## src/rtl/lut_interp_activation_pipe.sv

```systemverilog
// lut_interp_activation_pipe
//   Pipelined activation unit. A signed input z picks a segment of a
//   runtime-loadable table. The output is linearly interpolated between that
//   segment's two endpoints, or set to the base entry in nearest mode.
//   There are 3 stages with one global enable. A new sample is accepted
//   whenever the output register is empty or is being drained.
//
// Ports
//   clk, rst               rising-edge clock, async active-high reset
//   in_valid/in_ready      input handshake; in_z (signed), in_mode (1 = nearest)
//   out_valid/out_ready    output handshake; out_a (signed result)
//   lut_we/lut_waddr/      table write port, entries 0..2^ADDR_W;
//   lut_wdata              writes to out-of-range indices are dropped
module lut_interp_activation_pipe #(
  parameter int DATA_W = 8,
  parameter int ADDR_W = 4
) (
  input  logic                     clk,
  input  logic                     rst,
  input  logic                     in_valid,
  output logic                     in_ready,
  input  logic signed [DATA_W-1:0] in_z,
  input  logic                     in_mode,
  output logic                     out_valid,
  input  logic                     out_ready,
  output logic signed [DATA_W-1:0] out_a,
  input  logic                     lut_we,
  input  logic [ADDR_W:0]          lut_waddr,
  input  logic signed [DATA_W-1:0] lut_wdata
);

  localparam int FRAC_W = DATA_W - ADDR_W;
  localparam int NENT   = (1 << ADDR_W) + 1;
  localparam int PW     = DATA_W + FRAC_W + 2;
  localparam int STAGES = 3;

  logic signed [DATA_W-1:0] tbl_q [NENT];

  logic [STAGES:1]          vld_q;
  logic                     en;

  logic [ADDR_W-1:0]        idx1_q;
  logic [FRAC_W-1:0]        frac1_q;
  logic                     mode1_q;

  logic signed [DATA_W-1:0] base2_q, next2_q;
  logic [FRAC_W-1:0]        frac2_q;
  logic                     mode2_q;

  logic signed [DATA_W-1:0] out_a_q;

  logic [ADDR_W-1:0]        idx_d;
  logic [ADDR_W:0]          nidx_d;
  logic signed [DATA_W:0]   diff_d;
  logic signed [PW-1:0]     prod_d;
  logic signed [DATA_W-1:0] res_d;

  assign en        = !vld_q[STAGES] || out_ready;
  assign in_ready  = en;
  assign out_valid = vld_q[STAGES];
  assign out_a     = out_a_q;

  // Offset-binary index: flipping the MSB maps the most negative z to 0.
  always_comb begin
    idx_d = in_z[DATA_W-1 -: ADDR_W];
    idx_d[ADDR_W-1] = ~idx_d[ADDR_W-1];
  end

  // The upper endpoint index is one bit wider, so idx+1 never wraps.
  assign nidx_d = (ADDR_W+1)'(idx1_q) + (ADDR_W+1)'(1);

  // The weight is 0..(2^FRAC_W-1)/2^FRAC_W. The interpolated value therefore
  // stays between base and next, and truncating to DATA_W is lossless.
  always_comb begin
    diff_d = (DATA_W+1)'(next2_q) - (DATA_W+1)'(base2_q);
    prod_d = PW'(diff_d) * PW'($signed({1'b0, frac2_q}));
    res_d  = mode2_q ? base2_q : base2_q + DATA_W'(prod_d >>> FRAC_W);
  end

  // Writes ignore stalls. A same-edge S2 read sees the pre-write value
  // because both use the old tbl_q.
  always_ff @(posedge clk or posedge rst) begin
    if (rst) begin
      for (int i = 0; i < NENT; i++) tbl_q[i] <= '0;
    end else if (lut_we && (lut_waddr <= (ADDR_W+1)'(NENT-1))) begin
      tbl_q[lut_waddr] <= lut_wdata;
    end
  end

  always_ff @(posedge clk or posedge rst) begin
    if (rst) begin
      vld_q   <= '0;
      idx1_q  <= '0;
      frac1_q <= '0;
      mode1_q <= 1'b0;
      base2_q <= '0;
      next2_q <= '0;
      frac2_q <= '0;
      mode2_q <= 1'b0;
      out_a_q <= '0;
    end else if (en) begin
      vld_q   <= {vld_q[STAGES-1:1], in_valid};
      idx1_q  <= idx_d;
      frac1_q <= in_z[FRAC_W-1:0];
      mode1_q <= in_mode;
      base2_q <= tbl_q[idx1_q];
      next2_q <= tbl_q[nidx_d];
      frac2_q <= frac1_q;
      mode2_q <= mode1_q;
      if (vld_q[STAGES-1]) out_a_q <= res_d;
    end
  end

endmodule

```

## config.mk

```make
export PLATFORM = ihp-sg13g2
export DESIGN_NAME = lut_interp_activation_pipe
export DESIGN_NICKNAME = d
export VERILOG_FILES = /design/src/rtl/lut_interp_activation_pipe.sv
export SDC_FILE = /design/constraint.sdc
export NUM_CORES = 1
export LEC_CHECK = 0
export ABC_CLOCK_PERIOD_IN_PS = 6680
export BUFFER_PORTS_ARGS = -buffer_cell sg13g2_buf_2
export CAP_MARGIN = 20
export CORE_ASPECT_RATIO = 0.6
export CORE_MARGIN = 20
export CORE_UTILIZATION = 40
export CTS_CLUSTER_DIAMETER = 40
export CTS_CLUSTER_SIZE = 8
export DETAILED_ROUTE_END_ITERATION = 12
export SYNTH_ARGS = -nofsm -noshare
export SYNTH_HDL_FRONTEND = slang
export SYNTH_SLANG_ARGS = --single-unit
```

## constraint.sdc

```tcl
create_clock -name clk -period 6.68 [get_ports clk]
set_input_delay 0 -clock clk [delete_from_list [all_inputs] [get_ports clk]]
set_output_delay 0 -clock clk [all_outputs]
set_load 0.05 [all_outputs]
```

==> results of run 1 <==
metal layers:
metal   share of wire (%)  track usage (%)  vias to the layer above
Metal3                 55             16.2                      170
Metal2                 43             16.1                     4633
Metal4                1.9           0.0340                        6
Metal5               0.15                0                        -
Metal1                  -                -                     4887
state kept, by name, indices dropped and copies added (netlist names):
signal and count:
idx1_q 4, frac1_q 4, vld_q 3, frac2_q 4, mode1_q 1, out_a 8, base2_q 8, tbl_q 136
mode2_q 1, next2_q 8
through the flow:
step           util (%)  worst slack, ps  hold WS [ps]  cell area (um2)
5_1_grt            45.6             1840          61.7            24600
6_report           45.6             2110          59.5            24600
2_1_floorplan         -             3240          73.0            22100
3_3_place_gp       40.8             2520           141            22000
3_5_place_dp       40.8             2270           139            22000
4_1_cts            45.6             2230          34.5            24600
cell families (layout without fill, tap and decap cells):
family,after synthesis,in the layout,synth area share [%]
XOR/XNOR,42,42,2.75
AO/OA/AOI/OAI,233,233,10.9
flip-flops,177,177,39.2
multiplexers,242,242,24.2
buffers and inverters,167,273,7.04
AND/OR/NAND/NOR,385,385,15.9
cell usage in the layout (no fill, tap or decap), drive strengths merged, types with 30 or more instances in the layout:
cell type,n
inv,49
dfrbpq,177
mux2,194
buf,206
nor3,30
nand2,78
a21oi,66
nand3,33
nor2,70
o21ai,90
mux4,48
and2,31
a221oi,33
area by class of cell:
cell class                      count  area, um2
Fill cell                        3074      29300
Clock buffer                       49       2220
Timing Repair Buffer              175       1500
Clock inverter                     15       81.6
Sequential cell                   177       8670
Inverter                           34        189
Multi-Input combinational cell    902      11900
cell usage after synthesis:
cell type and instances:
sg13g2_nor2_1 70, sg13g2_and4_2 2, sg13g2_buf_1 101, sg13g2_a21oi_1 63, sg13g2_a21o_1 15, sg13g2_buf_2 4
sg13g2_or3_2 2, sg13g2_buf_8 18, sg13g2_nand3b_1 10, sg13g2_buf_4 9, sg13g2_and2_2 2, sg13g2_or2_2 2
sg13g2_inv_2 2, sg13g2_nor3_1 29, sg13g2_nor2b_1 28, sg13g2_or4_1 7, sg13g2_buf_16 1, sg13g2_or3_1 8
sg13g2_nand2b_1 23, sg13g2_o21ai_1 90, sg13g2_nor3_2 1, sg13g2_nor4_2 1, sg13g2_and4_1 7, sg13g2_nand2_1 74
sg13g2_mux2_1 188, sg13g2_nand2_2 4, sg13g2_and2_1 29, sg13g2_or2_1 14, sg13g2_inv_1 32, sg13g2_a21oi_2 3
sg13g2_mux4_1 48, sg13g2_a221oi_1 33, sg13g2_nor2b_2 1, sg13g2_nor4_1 10, sg13g2_dfrbpq_1 177, sg13g2_and3_1 12
sg13g2_a22oi_1 29, sg13g2_nand3_1 33, sg13g2_nand4_1 16, sg13g2_xnor2_1 27, sg13g2_mux2_2 6, sg13g2_xor2_1 15
worst paths after layout:
check                                start         end  slack [ps]  cells after the start
min in group clk                 out_ready  frac2_q[3]         120                      4
worst min-delay path                   rst  tbl_q[132]          60                      2
worst min register to register  frac1_q[3]  frac2_q[3]         290                      2
worst max-delay path            base2_q[0]    out_a[7]        2110                     20
worst max register to register  base2_q[0]    out_a[7]        2110                     20
max in group asynchronous              rst    out_a[2]        5060                      9
timing repair:
action                                  in CTS  in global routing
setup buffers                                0                  0
hold buffers                                18                  0
endpoints found under the setup margin       0                  0
endpoints found under the hold margin       41                  0
resized for setup                            0                  0
==> run metrics, run 1 <==
I/O pin count 37; Initial Utilization 41.1%; Tapcells 0; remaining max-slew budget at the tightest pin around 42%; initial antenna violation count 0; weighted congestion reported at the end of routability-driven placement slightly above 0.5; routed length on Metal4 880 um; setup repair after global routing missed its margin no; result of the run finished with violations; top cell type's share of synthesized area just under 40%; sum of routed wire length over all layers 46.8 mm; clock tree from TritonCTS built; final-stage net count 1366; H-Tree Depth 5; setup TNS 0 ps; pin count of the biggest net entering global routing 17; number of storage elements in the synthesis netlist 177; Buffers on Ports 36; via/cell ratio around 7; Required @ worst endpoint 6830 ps; post-DP HPWL between 30 and 40 mm; via count of the routed design around 9700; Num CTS Buffers 49; slew at the pin closest to its max-slew limit 1450 ps; number of nets still failing antenna checks after routing 0; family with the most delay on the worst path compound AO/OA/AOI/OAI gates; total Metal3 wirelength after detailed routing ~26 mm; path class of the lowest-slack min-delay path in2async; worst path buffer plus inverter count 1; slowest library cell on the worst path sg13g2_a221oi_1; portion of the clock cycle consumed by the worst path in the final layout 68.5%; post-synthesis cell area 22100 um2; clock latency on the worst-skew pair approximately 300 ps; leading area contributor after synthesis sg13g2_dfrbpq_1; most frequent CP cell sg13g2_o21ai_1; Metal2 routed wirelength after detailed routing 20.0 mm; failing checks fanout limit; critical path startpoint category register; post-synthesis area per instance about 18 um2; pins over their fanout limit 1; proportion of synthesized chip area in sequential cells 39.2%; largest stage delay on the critical path just over 500 ps; horizontal extent of the die 344 um; clock transition at the registers of the reported paths 20 ps; maxcap violations 0; maximum clock insertion buffer count 3; Synthesized Nets 1273; overall track demand over capacity in global routing 8.10%; floorplan row count 47; time the worst path needs with I/O delays and setup 4570 ps; gate count of the mapped netlist 1246; Distinct cells, synth 42; Hold Violations, Final 0; final setup violation count 0; library cell used as clock root buffer sg13g2_buf_16; detailed-route wire length per cell ~35 um; area of the die 76400 um2; WP data arrival 4730 ps; global-route wire length before repair 71.7 mm; # diodes 0; Peak Freq approximately 220 MHz; number of non-filler instances in the completed layout 1352; CTS Sinks 177; series of cell instances along the critical path nor2b_2 -> a221oi_1 -> buf_1 -> nor2_1 -> a221oi_1 -> and2_2 -> and2_2 -> xnor2_1 -> o21ai_1 -> o21ai_1 -> nand4_1 -> and3_1 -> or4_1 -> o21ai_1 -> a22oi_1 -> or4_1 -> a22oi_1 -> nand2_2 -> a21oi_2 -> nand4_1; drt first pass iters 4; CP endpoint kind register; Die H roughly 220 um; worst clock skew 6.26 ps; largest driver fanout on the critical path 8; Core Footprint 53900 um2; Worst Setup Path Type reg2reg; gr ovfl total 0; layout overhead on the synthesized area 11.0%; # placed instances roughly 1300; number of global-route vias before repair between 10000 and 15000; max-slew violations 0; synth warn 1; Detailed Route Iter0 Violations 414; DRC violations left 0; Area contributors post-synth sg13g2_dfrbpq_1 39%, sg13g2_mux2_1 15%, sg13g2_mux4_1 8.3%; fraction of layout cells with a size suffix above 1 8.21%
Power of run 1 is left out: the tool's default activity adds up to more than one toggle a clock period on the data nets, which glitch-free logic cannot reach.
==> inputs of run 2 (changes only) <==
--- a/config.mk
+++ b/config.mk
@@ -5,7 +5,8 @@
 export SDC_FILE = /design/constraint.sdc
 export NUM_CORES = 1
 export LEC_CHECK = 0
-export ABC_CLOCK_PERIOD_IN_PS = 6680
+export ABC_AREA = 1
+export ABC_CLOCK_PERIOD_IN_PS = 4500
 export BUFFER_PORTS_ARGS = -buffer_cell sg13g2_buf_2
 export CAP_MARGIN = 20
 export CORE_ASPECT_RATIO = 0.6
==> constraint.sdc (replaced) <==
create_clock -name clk -period 4.5 [get_ports clk]
set_input_delay 0 -clock clk [delete_from_list [all_inputs] [get_ports clk]]
set_output_delay 0 -clock clk [all_outputs]
set_load 0.05 [all_outputs]
==> run 2 against run 1 <==
  * Worst setup slack got worse by 640 ps
  * Maximum frequency increased by 51%
  * Core utilization rose by 3.4 points
  * First-iteration DRC count grew 36%
  * Routed wire length fell by 4.6%
  * The flow still finishes with violations (fanout limit)
  * Area after synthesis shrank 14%
  * Critical path depth rose by 7
  * Sequential cell count stayed put
  * Cell count rose by 14%
==> run metrics, run 2 <==
path depth of the worst reg2reg path 27; flip-flop count of the largest register, all copies and words added 136; Commonest cells post-synth 307 x sg13g2_nand2_1, 177 x sg13g2_dfrbpq_1, 170 x sg13g2_o21ai_1, 138 x sg13g2_nand3_1, 95 x sg13g2_inv_1; horizontal extent of the die roughly 320 um; Post-CTS Setup Repair Bufs 0; critical path startpoint category register; maximum clock insertion buffer count 3; hold depth 3; largest driver fanout on the critical path 5; ratio of total power to cell area ~370 nW/um2; number of storage elements in the synthesis netlist 177; portion of the clock cycle consumed by the worst path in the final layout 67.5%; result of the run finished with violations; Lkg Pwr 1590 nW; post-synthesis cell area 19000 um2; Die H 209 um; Initial Utilization 41.6%; synth warn 1; gr ovfl total 0; layout overhead on the synthesized area 17.8%; fraction of layout cells with a size suffix above 1 10.6%; maximum ir drop on the vdd rail 15.7 mV; I/O pin count 37; worst clock skew 4.94 ps; final worst setup slack 1460 ps; post-DP HPWL 35.1 mm; dominant synthesized flop cell sg13g2_dfrbpq_1; area of the die between 60000 and 70000 um2; final setup violation count 0; time the worst path needs with I/O delays and setup 3040 ps; Crit Reg-Reg Startpoint base2_q[0]; start point of the worst hold path lut_wdata[7]; drt first pass iters 5; cts repair resizes 0; initial antenna violation count 0; Detailed Route Iter0 Violations 564; clock tree from TritonCTS built; max-slew violations 0; total Metal3 wirelength after detailed routing 24.2 mm; # diodes 0; Post-CTS Hold Fix Bufs 23; Required @ worst endpoint 4670 ps; Core Footprint between 40000 and 50000 um2; library cell used as clock root buffer sg13g2_buf_16; Area contributors post-synth sg13g2_dfrbpq_1 46%, sg13g2_nand2_1 12%, sg13g2_o21ai_1 8.1%; Pwr Total 0.00836 W; Biggest register tbl_q; floorplan row count 43; commonest cells after routing, fill and taps aside 307 x sg13g2_nand2_1, 177 x sg13g2_dfrbpq_1, 170 x sg13g2_o21ai_1; CTS Sinks 177; post-synthesis area per instance 14.0 um2; H-Tree Depth 5; Num CTS Buffers 49; leading area contributor after synthesis sg13g2_dfrbpq_1; Buffers on Ports 36; detailed-route wire length per cell 28.9 um; Distinct cells, synth 33; slew at the pin closest to its max-slew limit approximately 520 ps; CP endpoint kind register; DRC violations left 0; pin count of the biggest net entering global routing 17; terminus of the critical flop-to-flop path out_a[7]; Metal2 routed wirelength after detailed routing 19.3 mm; setup repair after global routing missed its margin no; worst-case register-to-register setup slack about 1500 ps; number of nets still failing antenna checks after routing 0; maxcap violations 0; weighted congestion reported at the end of routability-driven placement 0.498; gate count of the mapped netlist 1359; clock transition at the registers of the reported paths 20 ps; clock latency on the worst-skew pair 290 ps; setup TNS 0 ps; proportion of synthesized chip area in sequential cells a little under half; number of global-route vias before repair between 10000 and 15000; sum of routed wire length over all layers 44.6 mm; Synthesized Nets 1386; terminating pin of the worst hold path tbl_q[47]; pins over their fanout limit 1; global-route wire length before repair 68.9 mm; via/cell ratio about 6.6; worst setup slack before clock tree synthesis 1500 ps; path class of the lowest-slack min-delay path in2reg; remaining max-slew budget at the tightest pin 79.3%; final-stage net count between 1500 and 2000; failing checks fanout limit; Worst Setup Path Type reg2reg; routed length on Metal4 between 1 and 1.5 mm; overall track demand over capacity in global routing 8.79%; dominant cell by count in the synthesized netlist sg13g2_nand2_1; Tapcells 0; top cell type's share of synthesized area between 40 and 50%; most common library cell in the layout ignoring fill and taps sg13g2_nand2_1; via count of the routed design 10100; WP data arrival between 3000 and 4000 ps; Peak Freq approximately 330 MHz; Hold Violations, Final 0
run 2: cell count changes in the layout (fill, tap and decap cells not counted), moves of 27 or more:
cell            change
sg13g2_mux4_1      -48
sg13g2_nor2_1      -27
sg13g2_o21ai_1     +80
sg13g2_inv_1       +63
sg13g2_mux2_1     -187
sg13g2_a22oi_1     +63
sg13g2_nand2_1    +233
sg13g2_nand2_2     +45
sg13g2_nand3_1    +105
run 2: where the power goes:
| part | total (W) | switching (W) | internal, W |
|---|---|---|---|
| logic | 0.00338 | 0.00217 | 0.00121 |
| clock network | 0.00222 | 0.000627 | 0.00159 |
| registers | 0.00277 | 0.000179 | 0.00259 |
| total | 0.00836 | 0.00298 | 0.00538 |
run 2: area by class of cell:
class / count / area [um2]
inverters: 107 / 615
clock buffers: 49 / 2220
clock inverters: 15 / 81.6
flip-flops and latches: 177 / 8670
fillers: 2668 / 23300
repair buffers: 200 / 1730
multi-input cells: 993 / 9050
run 2: kinds of logic after synthesis:
kind of cell / count (synthesis) / share of synthesized area [%]
buffers and inverters: 189 / 6.66
multiplexers: 1 / 0.0956
AO/OA/AOI/OAI: 349 / 18.3
XOR/XNOR: 31 / 2.37
flip-flops: 177 / 45.7
AND/OR/NAND/NOR: 612 / 26.9
run 2: worst max path at each step:
stage,startpoint,end,slack (ps),cells past startpoint
after CTS,base2_q[0],out_a[7],1490,27
after global routing,base2_q[0],out_a[7],1110,29
final,base2_q[0],out_a[7],1460,27
after floorplan,rst,base2_q[0],1290,1
after detailed placement,base2_q[0],out_a[7],1500,27
after global placement,base2_q[0],out_a[7],1570,27
run 2: per-layer routing:
| layer | track usage, % | part of all wire (%) |
|---|---|---|
| Metal5 | 0 | 0.063 |
| Metal3 | 17.5 | 54 |
| Metal2 | 17.5 | 43 |
| Metal4 | 0.0197 | 2.4 |
run 2: critical path: stages (launching register included):
cell	delay, ps
sg13g2_dfrbpq_1	240
sg13g2_xor2_1	200
sg13g2_nand2_1	190
sg13g2_nor2b_2	140
sg13g2_xnor2_1	100
sg13g2_nand2_2	60
sg13g2_nand2_1	100
sg13g2_inv_1	70
sg13g2_nand3_1	120
sg13g2_nand3_1	90
sg13g2_nand3_1	170
sg13g2_a21oi_1	190
sg13g2_inv_1	80
sg13g2_a21oi_1	130
sg13g2_inv_2	60
sg13g2_nand2_2	50
sg13g2_nand2_1	70
sg13g2_nor2_1	100
sg13g2_a21oi_2	70
sg13g2_o21ai_1	170
sg13g2_nand2_1	100
sg13g2_nand2_2	50
sg13g2_nand2_2	60
sg13g2_nand3_1	60
sg13g2_nand3_1	90
sg13g2_nand2_1	40
sg13g2_nand3_1	80
sg13g2_nand2_1	40
run 2: through the flow:
step	cell area [um2]	utilization, %	hold slack, ps	instances
finish	22400	49.0	5.82	1541
global route	22400	49.0	26.8	1541
CTS	22400	49.0	3.19	1541
detailed placement	19700	43.1	168	1454
global placement	19700	43.1	160	1454
floorplan	19000	-	82.1	1359
Power figures use the tool's default switching activity.
